File: config.mk
export PLATFORM = asap7
export DESIGN_NAME = pc_redirect_ctrl_flat
export DESIGN_NICKNAME = d
export VERILOG_FILES = /design/src/rtl/pc_redirect_ctrl_if.sv /design/src/rtl/pc_redirect_ctrl.sv /design/src/flat_wrapper.sv
export SDC_FILE = /design/constraint.sdc
export NUM_CORES = 1
export LEC_CHECK = 0
export ABC_AREA = 1
export BUFFER_PORTS_ARGS = -buffer_cell BUFx2_ASAP7_75t_R
export CORE_ASPECT_RATIO = 0.6
export CORE_MARGIN = 1
export CORE_UTILIZATION = 31
export CORNER = TC
export DETAILED_ROUTE_END_ITERATION = 8
export PLACE_DENSITY = 0.48
export SYNTH_ARGS = -nofsm -noshare
export SYNTH_HDL_FRONTEND = slang
export SYNTH_SLANG_ARGS = --single-unit
File: constraint.sdc
# times in ps, capacitances in fF
create_clock -name clk -period 830 [get_ports clk]
set_input_delay 0 -clock clk [delete_from_list [all_inputs] [get_ports clk]]
set_output_delay 0 -clock clk [all_outputs]
set_load 2 [all_outputs]
File: src/rtl/pc_redirect_ctrl_if.sv
// Purpose : groups the redirect / trap handshake signals of pc_redirect_ctrl.
// Latency : n/a (wiring only).
// Backpressure: Stall freezes the PC. While a trap is pending, fetch holds until TrapAck.
//
// Port summary (slave = controller side):
//   inputs  : Stall, ExValid, RedirValid, RedirTarget[31:0], TrapAck
//   outputs : PC[PC_W-1:0], IfValid, FlushIF, FlushID, TrapReq,
//             TrapCause[1:0], TrapTarget[31:0], RedirCount[15:0]
interface pc_redirect_ctrl_if #(
    parameter int unsigned PC_W = 9
);
    logic            Stall;
    logic            ExValid;
    logic            RedirValid;
    logic [31:0]     RedirTarget;
    logic            TrapAck;

    logic [PC_W-1:0] PC;
    logic            IfValid;
    logic            FlushIF;
    logic            FlushID;
    logic            TrapReq;
    logic [1:0]      TrapCause;
    logic [31:0]     TrapTarget;
    logic [15:0]     RedirCount;

    // Controller side.
    modport slave (
        input  Stall, ExValid, RedirValid, RedirTarget, TrapAck,
        output PC, IfValid, FlushIF, FlushID, TrapReq, TrapCause,
               TrapTarget, RedirCount
    );

    // Pipeline / environment side.
    modport master (
        output Stall, ExValid, RedirValid, RedirTarget, TrapAck,
        input  PC, IfValid, FlushIF, FlushID, TrapReq, TrapCause,
               TrapTarget, RedirCount
    );
endinterface

File: src/rtl/pc_redirect_ctrl.sv
// Purpose : fetch PC owner; applies EX-stage redirects, flushes IF/ID + ID/EX, traps bad targets.
// Latency : accept -> first valid fetch at target = FLUSH_CYCLES+1 cycles; flush is same-cycle comb.
// Backpressure: Stall holds the PC in RUN only. FLUSH/TRAP ignore redirects. TRAP holds until TrapAck.
//
// Ports:
//   clk    - core clock, rising edge
//   rst_n  - asynchronous active-low reset
//   bus    - pc_redirect_ctrl_if.slave (redirect inputs, PC / flush / trap outputs)
module pc_redirect_ctrl #(
    parameter int unsigned PC_W         = 9,
    parameter logic [31:0] RESET_PC     = 32'h0000_0000,
    parameter logic [31:0] TRAP_VEC     = 32'h0000_0100,
    parameter int unsigned FLUSH_CYCLES = 2
) (
    input  logic               clk,
    input  logic               rst_n,
    pc_redirect_ctrl_if.slave  bus
);

    typedef enum logic [1:0] {
        ST_RUN   = 2'd0,
        ST_FLUSH = 2'd1,
        ST_TRAP  = 2'd2
    } state_t;

    localparam logic [PC_W-1:0] RESET_PC_L = RESET_PC[PC_W-1:0];
    localparam logic [PC_W-1:0] TRAP_VEC_L = TRAP_VEC[PC_W-1:0];
    localparam logic [PC_W-1:0] PC_STEP    = PC_W'(4);
    localparam logic [3:0]      FLUSH_LD   = 4'(FLUSH_CYCLES);

    // ------------------------------------------------------------------
    // State
    // ------------------------------------------------------------------
    state_t          r_state;
    logic [PC_W-1:0] r_pc;
    logic [3:0]      r_cnt;
    logic [1:0]      r_cause;
    logic [31:0]     r_target;
    logic [15:0]     r_redir_count;

    state_t          w_state_nxt;
    logic [PC_W-1:0] w_pc_nxt;
    logic [3:0]      w_cnt_nxt;
    logic [1:0]      w_cause_nxt;
    logic [31:0]     w_target_nxt;
    logic [15:0]     w_rcnt_nxt;

    // ------------------------------------------------------------------
    // Redirect decode
    // ------------------------------------------------------------------
    logic w_accept;
    logic w_misaligned;
    logic w_out_of_range;
    logic w_illegal;

    // Only RUN listens to the jump/branch unit; a redirect arriving while
    // the pipe is still refilling or trapped belongs to a squashed
    // instruction and must be dropped.
    assign w_accept       = (r_state == ST_RUN) && bus.ExValid && bus.RedirValid;
    assign w_misaligned   = (bus.RedirTarget[1:0] != 2'b00);
    assign w_out_of_range = (bus.RedirTarget[31:PC_W] != '0);
    assign w_illegal      = w_misaligned || w_out_of_range;

    // ------------------------------------------------------------------
    // Next-state / next-value logic
    // ------------------------------------------------------------------
    always_comb begin
        w_state_nxt  = r_state;
        w_pc_nxt     = r_pc;
        w_cnt_nxt    = r_cnt;
        w_cause_nxt  = r_cause;
        w_target_nxt = r_target;
        w_rcnt_nxt   = r_redir_count;

        case (r_state)
            ST_RUN: begin
                if (w_accept) begin
                    if (w_illegal) begin
                        // PC freezes on the redirecting instruction's
                        // successor; trap logic sees the bad target.
                        w_state_nxt  = ST_TRAP;
                        w_cause_nxt  = {w_out_of_range, w_misaligned};
                        w_target_nxt = bus.RedirTarget;
                    end else begin
                        // Redirect overrides Stall: the instructions the
                        // stall was protecting are being flushed anyway.
                        w_state_nxt = ST_FLUSH;
                        w_pc_nxt    = bus.RedirTarget[PC_W-1:0];
                        w_cnt_nxt   = FLUSH_LD;
                        if (r_redir_count != 16'hFFFF) begin
                            w_rcnt_nxt = r_redir_count + 16'd1;
                        end
                    end
                end else if (!bus.Stall) begin
                    w_pc_nxt = r_pc + PC_STEP;
                end
            end

            ST_FLUSH: begin
                // Counter is loaded with FLUSH_CYCLES at the accept edge,
                // so leaving on count==1 gives exactly FLUSH_CYCLES invalid
                // fetch cycles. The <= guard keeps a zero load from locking up.
                w_cnt_nxt = r_cnt - 4'd1;
                if (r_cnt <= 4'd1) begin
                    w_cnt_nxt   = 4'd0;
                    w_state_nxt = ST_RUN;
                end
            end

            ST_TRAP: begin
                if (bus.TrapAck) begin
                    w_state_nxt  = ST_RUN;
                    w_pc_nxt     = TRAP_VEC_L;
                    w_cause_nxt  = 2'b00;
                    w_target_nxt = 32'h0;
                end
            end

            default: begin
                w_state_nxt = ST_RUN;
            end
        endcase
    end

    // ------------------------------------------------------------------
    // State registers
    // ------------------------------------------------------------------
    always_ff @(posedge clk or negedge rst_n) begin
        if (!rst_n) begin
            r_state       <= ST_RUN;
            r_pc          <= RESET_PC_L;
            r_cnt         <= 4'd0;
            r_cause       <= 2'b00;
            r_target      <= 32'h0;
            r_redir_count <= 16'h0;
        end else begin
            r_state       <= w_state_nxt;
            r_pc          <= w_pc_nxt;
            r_cnt         <= w_cnt_nxt;
            r_cause       <= w_cause_nxt;
            r_target      <= w_target_nxt;
            r_redir_count <= w_rcnt_nxt;
        end
    end

    // ------------------------------------------------------------------
    // Outputs
    // ------------------------------------------------------------------
    assign bus.PC         = r_pc;
    assign bus.IfValid    = (r_state == ST_RUN);
    assign bus.TrapReq    = (r_state == ST_TRAP);
    assign bus.TrapCause  = r_cause;
    assign bus.TrapTarget = r_target;
    assign bus.RedirCount = r_redir_count;

    // Both flushes fire in the accept cycle itself, legal or not, so the
    // wrong-path instructions in IF/ID and ID/EX never reach the next edge.
    assign bus.FlushIF    = w_accept;
    assign bus.FlushID    = w_accept;

endmodule

File: src/flat_wrapper.sv
// flat-port wrapper written by rule: the top's interface ports become plain ports
module pc_redirect_ctrl_flat 
#(
    parameter int unsigned PC_W         = 9,
    parameter logic [31:0] RESET_PC     = 32'h0000_0000,
    parameter logic [31:0] TRAP_VEC     = 32'h0000_0100,
    parameter int unsigned FLUSH_CYCLES = 2
)
  (clk, rst_n, bus_Stall, bus_ExValid, bus_RedirValid, bus_RedirTarget, bus_TrapAck, bus_PC, bus_IfValid, bus_FlushIF, bus_FlushID, bus_TrapReq, bus_TrapCause, bus_TrapTarget, bus_RedirCount);
  pc_redirect_ctrl_if #(.PC_W(PC_W)) bus_i ();
  input  logic clk;
  input  logic rst_n;
  input wire logic [$bits(bus_i.Stall)-1:0] bus_Stall;
  input wire logic [$bits(bus_i.ExValid)-1:0] bus_ExValid;
  input wire logic [$bits(bus_i.RedirValid)-1:0] bus_RedirValid;
  input wire logic [$bits(bus_i.RedirTarget)-1:0] bus_RedirTarget;
  input wire logic [$bits(bus_i.TrapAck)-1:0] bus_TrapAck;
  output wire logic [$bits(bus_i.PC)-1:0] bus_PC;
  output wire logic [$bits(bus_i.IfValid)-1:0] bus_IfValid;
  output wire logic [$bits(bus_i.FlushIF)-1:0] bus_FlushIF;
  output wire logic [$bits(bus_i.FlushID)-1:0] bus_FlushID;
  output wire logic [$bits(bus_i.TrapReq)-1:0] bus_TrapReq;
  output wire logic [$bits(bus_i.TrapCause)-1:0] bus_TrapCause;
  output wire logic [$bits(bus_i.TrapTarget)-1:0] bus_TrapTarget;
  output wire logic [$bits(bus_i.RedirCount)-1:0] bus_RedirCount;
  assign bus_i.Stall = bus_Stall;
  assign bus_i.ExValid = bus_ExValid;
  assign bus_i.RedirValid = bus_RedirValid;
  assign bus_i.RedirTarget = bus_RedirTarget;
  assign bus_i.TrapAck = bus_TrapAck;
  assign bus_PC = bus_i.PC;
  assign bus_IfValid = bus_i.IfValid;
  assign bus_FlushIF = bus_i.FlushIF;
  assign bus_FlushID = bus_i.FlushID;
  assign bus_TrapReq = bus_i.TrapReq;
  assign bus_TrapCause = bus_i.TrapCause;
  assign bus_TrapTarget = bus_i.TrapTarget;
  assign bus_RedirCount = bus_i.RedirCount;
  pc_redirect_ctrl #(.PC_W(PC_W), .RESET_PC(RESET_PC), .TRAP_VEC(TRAP_VEC), .FLUSH_CYCLES(FLUSH_CYCLES)) u_core (.clk(clk), .rst_n(rst_n), .bus(bus_i));
endmodule
# Word-level counts from Yosys, hierarchy flattened
# Cells that the tools add are included.
[word_totals]
input_bits = 38
wordCells = 55
reg_bits = 65
out_inout_bits = 63
[op_classes]
n_addsub = 3
mux = 21
bitwise_logic = 1
reduce_logical = 13
n_eq_ne = 10
magnitude_cmp = 1
[ops]
columns = ["operator", "count"]
rows = [
  ["$mux W32", 3],
  ["$pmux W32 S2", 1],
  ["$mux W9", 4],
  ["$reduce_bool A23 Y1", 1],
  ["$pmux W9 S2", 1],
  ["$add A16 B1 Y16 const B", 1],
  ["$ne A16 B16 Y1 const B", 1],
  ["$mux W2", 6],
  ["$mux W4", 3],
  ["$reduce_and A4 Y1", 3],
  ["$add A9 B3 Y9 const B", 1],
  ["$pmux W4 S2", 1],
  ["$ne A2 B1 Y1 const B", 3],
  ["$pmux W2 S3", 1],
  ["$reduce_and A3 Y1", 2],
  ["$reduce_bool A2 Y1", 3],
  ["$le A4 B1 Y1 const B", 1],
  ["$ne A2 B2 Y1 const B", 2],
  ["$pmux W2 S2", 1],
  ["$sub A4 B1 Y4 const B", 1],
  ["$ne A3 B2 Y1 const B", 1],
  ["$ne A3 B3 Y1 const B", 1],
  ["$eq A2 B1 Y1 const B", 1],
  ["$eq A2 B2 Y1 const B", 1],
  ["4 further kinds", 5],
]

# Logic depth before layout (Yosys ltp)
# Gate-level depths: netlist of run 1.
[depth]
word_depth = 5
depth_mapped = 10
mapped_depth_nobuf = 8

# Least setup slack after synthesis of run 1
# No wires, ideal clock.
[synth_path]
path_kind = "register to register"
start = "register u_core.r_state[1]"
end = "register u_core.r_redir_count[1] (netlist: u_core.bus.RedirCount[1])"
period_less_slack_ps = 279.8
setup_slack_ps = 550.2
arrival_ps = 252.8
setup_ps = 27.0
required_ps = 803.0
path_buffers = 2
path_stages_with_launch = 8
cell_sequence = "DFFASRHQNx1 -> AND2x4 -> AND2x4 -> BUFx3 -> NAND3x1 -> BUFx3 -> OAI21x1 -> OAI21x1"
[synth_between]
elab_chain_len = 4
[synth_rtl]
columns = ["item", "line_no", "rtl"]
rows = [
  ["start: declaration", "pc_redirect_ctrl.sv:34", "state_t r_state;"],
  ["start signal: assignment", "pc_redirect_ctrl.sv:137", "r_state <= w_state_nxt;"],
  ["$logic_not A2 Y1", "--", ""],
  ["named net bus_IfValid", "flat_wrapper.sv:19", "output wire logic [$bits(bus_i.IfValid)-1:0] bus_IfValid;"],
  ["$logic_and A1 B1 Y1 (2 in series)", "pc_redirect_ctrl.sv:59", "assign w_accept = (r_state == ST_RUN) && bus.ExValid && bus.RedirValid;"],
  ["named net bus_FlushID", "flat_wrapper.sv:21", "output wire logic [$bits(bus_i.FlushID)-1:0] bus_FlushID;"],
  ["$reduce_and A4 Y1 (no source line)", "--", ""],
  ["end signal: assignment", "pc_redirect_ctrl.sv:142", "r_redir_count <= w_rcnt_nxt;"],
  ["end: declaration", "pc_redirect_ctrl.sv:39", "logic [15:0] r_redir_count;"],
]
# The timed path passes the listed nets, and every way through them passes these cells.
# A chain may end at the register's enable or synchronous reset.

# Final worst setup path of run 1
[layout_path]
start = "register u_core.r_state[1]"
end = "register u_core.r_pc[2] (netlist: u_core.bus.PC[2])"
[layout_between]
elab_chain_len = 5
elab_cells_between_ends = 11
cone_classes = "eq/ne (4); mux (2); reduce/logical (5)"
[layout_rtl]
columns = ["item", "line_no", "rtl"]
rows = [
  ["$logic_not A2 Y1", "pc_redirect_ctrl.sv:59, pc_redirect_ctrl.sv:75", ""],
  ["$logic_and A1 B1 Y1 (2 in series)", "pc_redirect_ctrl.sv:59", ""],
  ["$ne A3 B3 Y1 (no source line) (tied with other cells)", "--", ""],
  ["$reduce_and A4 Y1 (no source line) / $pmux W9 S2 (equally long branches)", "--", ""],
  ["end signal: assignment", "pc_redirect_ctrl.sv:138", "r_pc <= w_pc_nxt;"],
  ["end: declaration", "pc_redirect_ctrl.sv:35", "logic [PC_W-1:0] r_pc;"],
]
# Several ways; a longest one is shown, not always the timed one.

==> metrics.csv, run 1 <==
stage,metric,value,unit
status,outcome,finished clean,
die,pin_count,101,
timing,worstMarginPinSlew,232.4,ps
timing,fin_crit,399.6,ps
flow_run,max-cap-violations,0,
die,initial_core_util,0.3154,
placed_design,dp_slack,424.8,ps
clocking,clk_pin_slew,22,ps
timing,skew,3.719,ps
die,die_w,20.25,um
critical_path,worstPathMaxFanout,33,
placed_design,dp_hpwl,1.003,mm
timing,maxSlewViolCount,0,
grt,grt.overflow.total,0,
cells_and_area,diodes,0,
logic_synthesis,seq_area_frac_synth,0.3976,
worst_hold_path,min-delay-start,bus_RedirTarget[3],
worst_hold_path,worstHoldPathCells,6,
worst_hold_path,holdPathEnd,u_core.bus.TrapTarget[3],
pwr,p_per_area,3474,mW/mm2
drt,avgViaCountPerCell,5.986,
grt,grt_max_degree,66,
drt,num_vias,4651,
grt,grt_use_total,0.06699,
cells_and_area,fillers,1051,
drt,post-route-drc-count,0,
timing,period_share,0.4815,
logic_synthesis,synth.distinct_cells,30,
critical_path,r2r_end,u_core.bus.PC[2],
clocking,clockBufferDepth,2,
timing,relSlewSlack,0.2738,
placed_design,place.gp.congestion,0.5701,
critical_path,crit_chain,AND2x4 > NAND2x1 > NAND2x2 > OAI21x1 > AND2x4 > OAI21x1,
critical_path,slowest_delay,95,ps
timing,rsz0062_at_grt,false,
worst_hold_path,hold_path_class,input port to flop,
grt,busiest_layer,M2,
clocking,clock_sinks,65,
critical_path,start_kind,flop,
timing,fin_setup_tns,0,ps
grt,grtUsagem4,0.02241,
die,die_y,12.95,um
clocking,cts_buffers,9,
cells_and_area,final_cell_mix,"170 x BUFx2, 78 x INVx1, 76 x NAND2x1",
critical_path,arrival,444,ps
logic_synthesis,ys.warnings.count,1,
pwr,ir_worst_vdd,0.8361,mV
critical_path,reg2reg_depth,6,
clocking,cts_tree,done,
cells_and_area,area_growth,28.98,%
clocking,postCtsSetupBuffers,0,
logic_synthesis,ys_ff_latch,65,
timing,hold_viol,0,
clocking,cts_max_level,3,
grt,use_m3,0.1186,
die,core,196.5,um2
drt,drt_wl_total,1.368,mm
cells_and_area,nets,730,
grt,grt_pass1_wl,2.224,mm
critical_path,required,874,ps
critical_path,r2r_start,u_core.r_state[1],
placed_design,portBuffers,100,
drt,drt_iter0_markers,69,
critical_path,r2r_slack,430,ps
critical_path,slowest_stage,NAND2x2,
cells_and_area,drive_above_1_share,0.3831,
grt,grtUsagem2,0.1660,
logic_synthesis,synth_area,61.98,um2
drt,wire_per_inst,1.761,um
clocking,root_buffer,BUFx4,
clocking,clk_latency,64,ps
pwr,p_leak,56.86,nW
logic_synthesis,synthCells,462,
grt,grt_pass1_vias,4524,
critical_path,path_class,flop to flop,
logic_synthesis,syn_avg_cell_area,0.1342,um2
timing,finalSetupViolCount,0,
die,die_area,262.3,um2
die,rows,40,
cells_and_area,final_common_cell,BUFx2,
clocking,ctsResizeCount,0,
timing,fmax,2.502,GHz
clocking,postCtsHoldBufs,69,
drt,ant_nets,0,
drt,dr.pass1.iters,4,
critical_path,end_kind,flop,
timing,setup_slack,430.4,ps
==> cell usage after synthesis, drive strengths merged <==
| library cell | n | area, um2 |
|---|---|---|
| AND2 | 33 | 3.062 |
| AND3 | 5 | 0.4374 |
| AO21 | 13 | 1.137 |
| AOI21 | 12 | 1.400 |
| BUF | 18 | 1.735 |
| DFFASRHQN | 65 | 24.64 |
| INV | 82 | 3.645 |
| NAND2 | 86 | 8.106 |
| NAND3 | 10 | 1.866 |
| NOR2 | 40 | 3.616 |
| NOR3 | 3 | 0.6124 |
| OA21 | 5 | 0.5103 |
| OA211 | 1 | 0.1166 |
| OA22 | 4 | 0.5832 |
| OAI21 | 65 | 7.582 |
| OAI22 | 2 | 0.2916 |
| OR2 | 1 | 0.08748 |
| OR4 | 1 | 0.1021 |
| TIEHI | 1 | 0.04374 |
| XNOR2 | 1 | 0.1604 |
| XOR2 | 14 | 2.245 |
==> registers in the layout, indices dropped and copies added (netlist names) <==
signal,flops
u_core.r_state,2
u_core.bus.TrapTarget,32
u_core.r_cnt,4
u_core.bus.PC,9
u_core.bus.TrapCause,2
u_core.bus.RedirCount,16
==> final cells by class <==
| type | instances | area, um2 | area share |
|---|---|---|---|
| inverters | 82 | 3.645 | 0.04560 |
| multi-input cells | 296 | 31.92 | 0.3992 |
| clock buffers | 13 | 1.677 | 0.02097 |
| flip-flops and latches | 65 | 24.64 | 0.3082 |
| well taps | 80 | 2.333 | 0.02918 |
| tie cells | 65 | 2.843 | 0.03556 |
| clock inverters | 3 | 0.2333 | 0.002918 |
| repair buffers | 173 | 12.66 | 0.1583 |
==> power by group <==
group / internal, mW / switching (mW) / total, mW
Combinational: 0.0462 / 0.0607 / 0.107
Clock: 0.0390 / 0.0349 / 0.0738
Sequential: 0.0876 / 0.00942 / 0.0970
==> routing by layer <==
layer  routed length, um  up-vias
M1                     -     1809
M2                   634     2575
M3                   584      196
M4                    91       71
M5                    57        0
M6                     0        0
M7                     0        -
==> critical path: cells and delay by family (launching register included) <==
family | cells | cell delay, ps
and+or+nand+nor | 4 | 199
AOI/OAI and AO/OA | 2 | 101
DFF | 1 | 77
==> cell families (layout without fill, tap and decap cells) <==
logic type             after synthesis  count (layout)  share of synthesized area
AND/OR/NAND/NOR                    179             179                     0.2886
AO/OA/AOI/OAI                      102             102                     0.1875
buffers and inverters              100             271                    0.08680
flip-flops                          65              65                     0.3976
XOR/XNOR                            15              15                    0.03881
other                                1              65                  0.0007057
==> how the worst max path moves through the flow <==
stage	to	startpoint	slack [ps]
floorplan	u_core.bus.RedirCount[1]	u_core.r_state[1]	550
global placement	u_core.bus.PC[4]	u_core.r_state[1]	432
detailed placement	u_core.bus.PC[4]	u_core.r_state[1]	425
CTS	u_core.bus.PC[3]	u_core.r_state[1]	427
global route	u_core.bus.PC[1]	u_core.r_state[1]	408
finish	u_core.bus.PC[2]	u_core.r_state[1]	430
==> metrics by stage <==
step / utilization / hold slack (ps) / total power, mW / instances / instance area, um2
floorplan: - / -21.16 / 0.1737 / 526 / 64.78
global placement: 0.3711 / 16.83 / 0.2015 / 691 / 72.93
detailed placement: 0.3711 / 17.38 / 0.2017 / 691 / 72.93
CTS: 0.4064 / 0.0001874 / 0.2811 / 776 / 79.87
global route: 0.4068 / 0.4537 / 0.2907 / 777 / 79.94
finish: 0.4068 / 3.806 / 0.2777 / 777 / 79.94
No activity file was read; power rests on OpenSTA's default activity.
==> run 2: changes to the inputs <==
--- a/config.mk
+++ b/config.mk
@@ -5,14 +5,14 @@
 export SDC_FILE = /design/constraint.sdc
 export NUM_CORES = 1
 export LEC_CHECK = 0
-export ABC_AREA = 1
+export ABC_AREA = 0
 export BUFFER_PORTS_ARGS = -buffer_cell BUFx2_ASAP7_75t_R
 export CORE_ASPECT_RATIO = 0.6
 export CORE_MARGIN = 1
 export CORE_UTILIZATION = 31
 export CORNER = TC
 export DETAILED_ROUTE_END_ITERATION = 8
-export PLACE_DENSITY = 0.48
+export PLACE_DENSITY = 0.51
 export SYNTH_ARGS = -nofsm -noshare
 export SYNTH_HDL_FRONTEND = slang
 export SYNTH_SLANG_ARGS = --single-unit
==> constraint.sdc (replaced) <==
# times in ps, capacitances in fF
create_clock -name clk -period 340 [get_ports clk]
set_input_delay 0 -clock clk [delete_from_list [all_inputs] [get_ports clk]]
set_output_delay 0 -clock clk [all_outputs]
set_load 2 [all_outputs]
==> run 2 against run 1 <==
  * Largest cell class is now sequential cells
  * Sequential power up 140%
  * Critical path depth unchanged
  * Synthesized area down 23%
  * Global-route usage up 0.56 points
  * Total power up 120%
  * First-iteration DRC count up 46%
  * Non-clock buffer count up 15
  * Final area down 16%
  * Via count down 12%
==> metrics.csv, run 2 <==
stage,metric,value,unit,change
status,outcome,finished clean,,
drt,post-route-drc-count,0,,unchanged
critical_path,path_class,flop to flop,,
grt,grt_use_total,0.07262,,+0.005633
placed_design,place_inst,565,,-18%
cells_and_area,fin_cells,654,,-16%
drt,ant_nets,0,,unchanged
cells_and_area,diodes,0,,unchanged
logic_synthesis,ys.warnings.count,1,,unchanged
critical_path,r2r_slack,16,ps,-414 ps
die,initial_core_util,0.3158,,+0.0004750
grt,grt_pass1_wl,1.947,mm,-12%
logic_synthesis,synth_largest_area_cell,DFFASRHQNx1,,
timing,relSlewSlack,0.6485,,+0.3747
grt,grt.overflow.total,0,,unchanged
logic_synthesis,ys_ff_latch,65,,unchanged
cells_and_area,largest_reg_flops,32,,unchanged
worst_hold_path,hold_path_class,input port to async pin,,
grt,grtUsagem2,0.1767,,+0.01067
clocking,clockBufferDepth,2,,unchanged
logic_synthesis,synth_common_cells,"72 x INVx1, 65 x DFFASRHQNx1, 38 x AO21x1, 37 x AND3x1, 16 x BUFx2",,
placed_design,dp_hpwl,888.8,um,-11%
clocking,cts_max_level,3,,unchanged
grt,grt_max_degree,42,,-36%
timing,finalSetupViolCount,0,,unchanged
clocking,clk_latency,62,ps,-2 ps
drt,wl_m3,517,um,-11%
cells_and_area,multiInputGateArea,18.27,um2,-43%
die,rows,35,,-13%
drt,wl_m4,109,um,+20%
drt,wire_per_inst,1.861,um,+5.7%
cells_and_area,final_common_cell,BUFx2,,
critical_path,r2r_start,u_core.bus.RedirCount[2],,
logic_synthesis,synthCells,335,,-27%
critical_path,required,396,ps,-478 ps
critical_path,worstPathMaxFanout,6,,-82%
logic_synthesis,seq_area_frac_synth,0.5182,,+0.1207
grt,use_m3,0.1275,,+0.008944
logic_synthesis,synth.distinct_cells,30,,unchanged
critical_path,reg2reg_depth,6,,unchanged
timing,rsz0062_at_grt,false,,
timing,period_share,0.9521,,+0.4706
timing,fmax,3.089,GHz,+23%
critical_path,end_kind,flop,,
flow_run,max-cap-violations,0,,unchanged
clocking,cts_tree,done,,
timing,worstMarginPinSlew,112.5,ps,-119.9 ps
drt,drt_wl_total,1.217,mm,-11%
clocking,root_buffer,BUFx4,,
cells_and_area,drive_above_1_share,0.3904,,+0.007341
clocking,clk_pin_slew,21,ps,about the same
clocking,cts_buffers,9,,unchanged
drt,avgViaCountPerCell,6.263,,+4.6%
timing,fin_crit,323.7,ps,-75.93 ps
cells_and_area,area_growth,40.79,%,
logic_synthesis,yosysMostFrequentCell,INVx1,,
timing,setup_slack,16.29,ps,-414.1 ps
cells_and_area,fillers,832,,-21%
die,die_area,208.5,um2,-21%
grt,busiest_layer,M2,,
timing,skew,3.680,ps,-0.03840 ps
drt,drt_iter0_markers,101,,+46%
logic_synthesis,yosys-top-cells-area,"DFFASRHQNx1 52%, AO21x1 7.0%, AND3x1 6.8%",,
pwr,p_leak,49.98,nW,-12%
logic_synthesis,synthArstFlopShare,1.000,,unchanged
pwr,p_per_area,8965,mW/mm2,+160%
die,pin_count,101,,unchanged
grt,grt_pass1_vias,3941,,-13%
critical_path,start_kind,flop,,
placed_design,dp_slack,-3.210,ps,-428.0 ps
die,die_w,17.99,um,-11%
grt,grtUsagem4,0.02989,,+0.007480
die,die_y,11.59,um,-10%
logic_synthesis,ys.flop_type,DFFASRHQNx1,,
drt,m2_length,528,um,-17%
drt,dr.pass1.iters,4,,unchanged
timing,maxSlewViolCount,0,,unchanged
cells_and_area,seq_area,24.64,um2,unchanged
critical_path,r2r_end,u_core.bus.RedirCount[14],,
timing,hold_viol,0,,unchanged
critical_path,arrival,380,ps,-64 ps
placed_design,portBuffers,100,,unchanged
die,core,150.5,um2,-23%
clocking,clock_sinks,65,,unchanged
cells_and_area,nets,618,,-15%
placed_design,place.gp.congestion,0.5365,,-5.9%
cells_and_area,final_cell_mix,"174 x BUFx2, 71 x INVx1, 65 x DFFASRHQNx1, 65 x TIEHIx1, 38 x AO21x1",,
logic_synthesis,syn_avg_cell_area,0.1419,um2,+5.8%
drt,num_vias,4096,,-12%
pwr,ir_worst_vdd,2.672,mV,+220%
logic_synthesis,synth_area,47.55,um2,-23%
logic_synthesis,synth_top_cell_area_share,0.5182,,+0.1207
[run 2: how the worst max path moves through the flow]
stage	start	to	cells past startpoint
3_5_place_dp	u_core.r_state[1]	u_core.bus.PC[7]	7
5_1_grt	u_core.bus.RedirCount[2]	u_core.bus.RedirCount[14]	6
2_1_floorplan	u_core.bus.RedirCount[1]	u_core.bus.RedirCount[9]	8
6_report	u_core.bus.RedirCount[2]	u_core.bus.RedirCount[14]	6
3_3_place_gp	u_core.r_state[1]	u_core.bus.PC[5]	7
4_1_cts	u_core.r_state[1]	u_core.bus.PC[5]	7
[run 2: final cells by class]
type,instances,area share
Tie cell,65,0.04247
Sequential cell,65,0.3681
Tap cell,70,0.03049
Timing Repair Buffer,188,0.2115
Clock buffer,14,0.02614
Multi-Input combinational cell,179,0.2729
Clock inverter,1,0.001089
Inverter,72,0.04727
[run 2: report_power, final]
part | internal (mW) | leakage [nW] | switching, mW
clock network | 0.0955 | 2.31 | 0.0787
logic | 0.0903 | 37.0 | 0.104
registers | 0.213 | 10.7 | 0.0183
total | 0.399 | 50.0 | 0.201
[run 2: repair_timing]
action	CTS	global route
hold buffers	73	0
hold endpoints to repair	65	0
gates resized for setup	0	2
pin swaps	1	0
endpoints found under the setup margin	2	35
setup buffers	1	0
[run 2: cells by family (layout without fill, tap and decap cells)]
| logic type | Yosys count | count (layout) | synth area share |
|---|---|---|---|
| other | 1 | 65 | 0.0009200 |
| AO/OA/AOI/OAI | 73 | 73 | 0.1598 |
| buffers and inverters | 90 | 275 | 0.09690 |
| XOR/XNOR | 10 | 10 | 0.03527 |
| AND/OR/NAND/NOR | 96 | 96 | 0.1889 |
| flip-flops | 65 | 65 | 0.5182 |
[run 2: worst max-delay path: stages (launching register included)]
cell	delay (ps)
DFFASRHQNx1	68
OR4x2	50
OR5x1	57
BUFx3	30
OR4x1	44
OR5x1	48
OA21x2	19
[run 2: metal layers]
layer,vias to the layer above,part of all wire
M4,75,0.090
M7,-,0
M1,1542,-
M6,0,0
M5,0,0.051
M3,262,0.42
M2,2217,0.43
[run 2: metrics by stage]
step / utilization / area (um2) / hold slack (ps) / power [mW] / TNS [ps]
after global routing: 0.4446 / 66.94 / 0.7180 / 0.6249 / 0
after global placement: 0.3964 / 59.68 / 22.90 / 0.4146 / 0
after detailed placement: 0.3964 / 59.68 / 22.67 / 0.4147 / -4.997
after floorplan: - / 50.34 / -21.16 / 0.3476 / 0
after CTS: 0.4445 / 66.91 / 1.176 / 0.6053 / 0
final: 0.4446 / 66.94 / 0.4032 / 0.6001 / 0
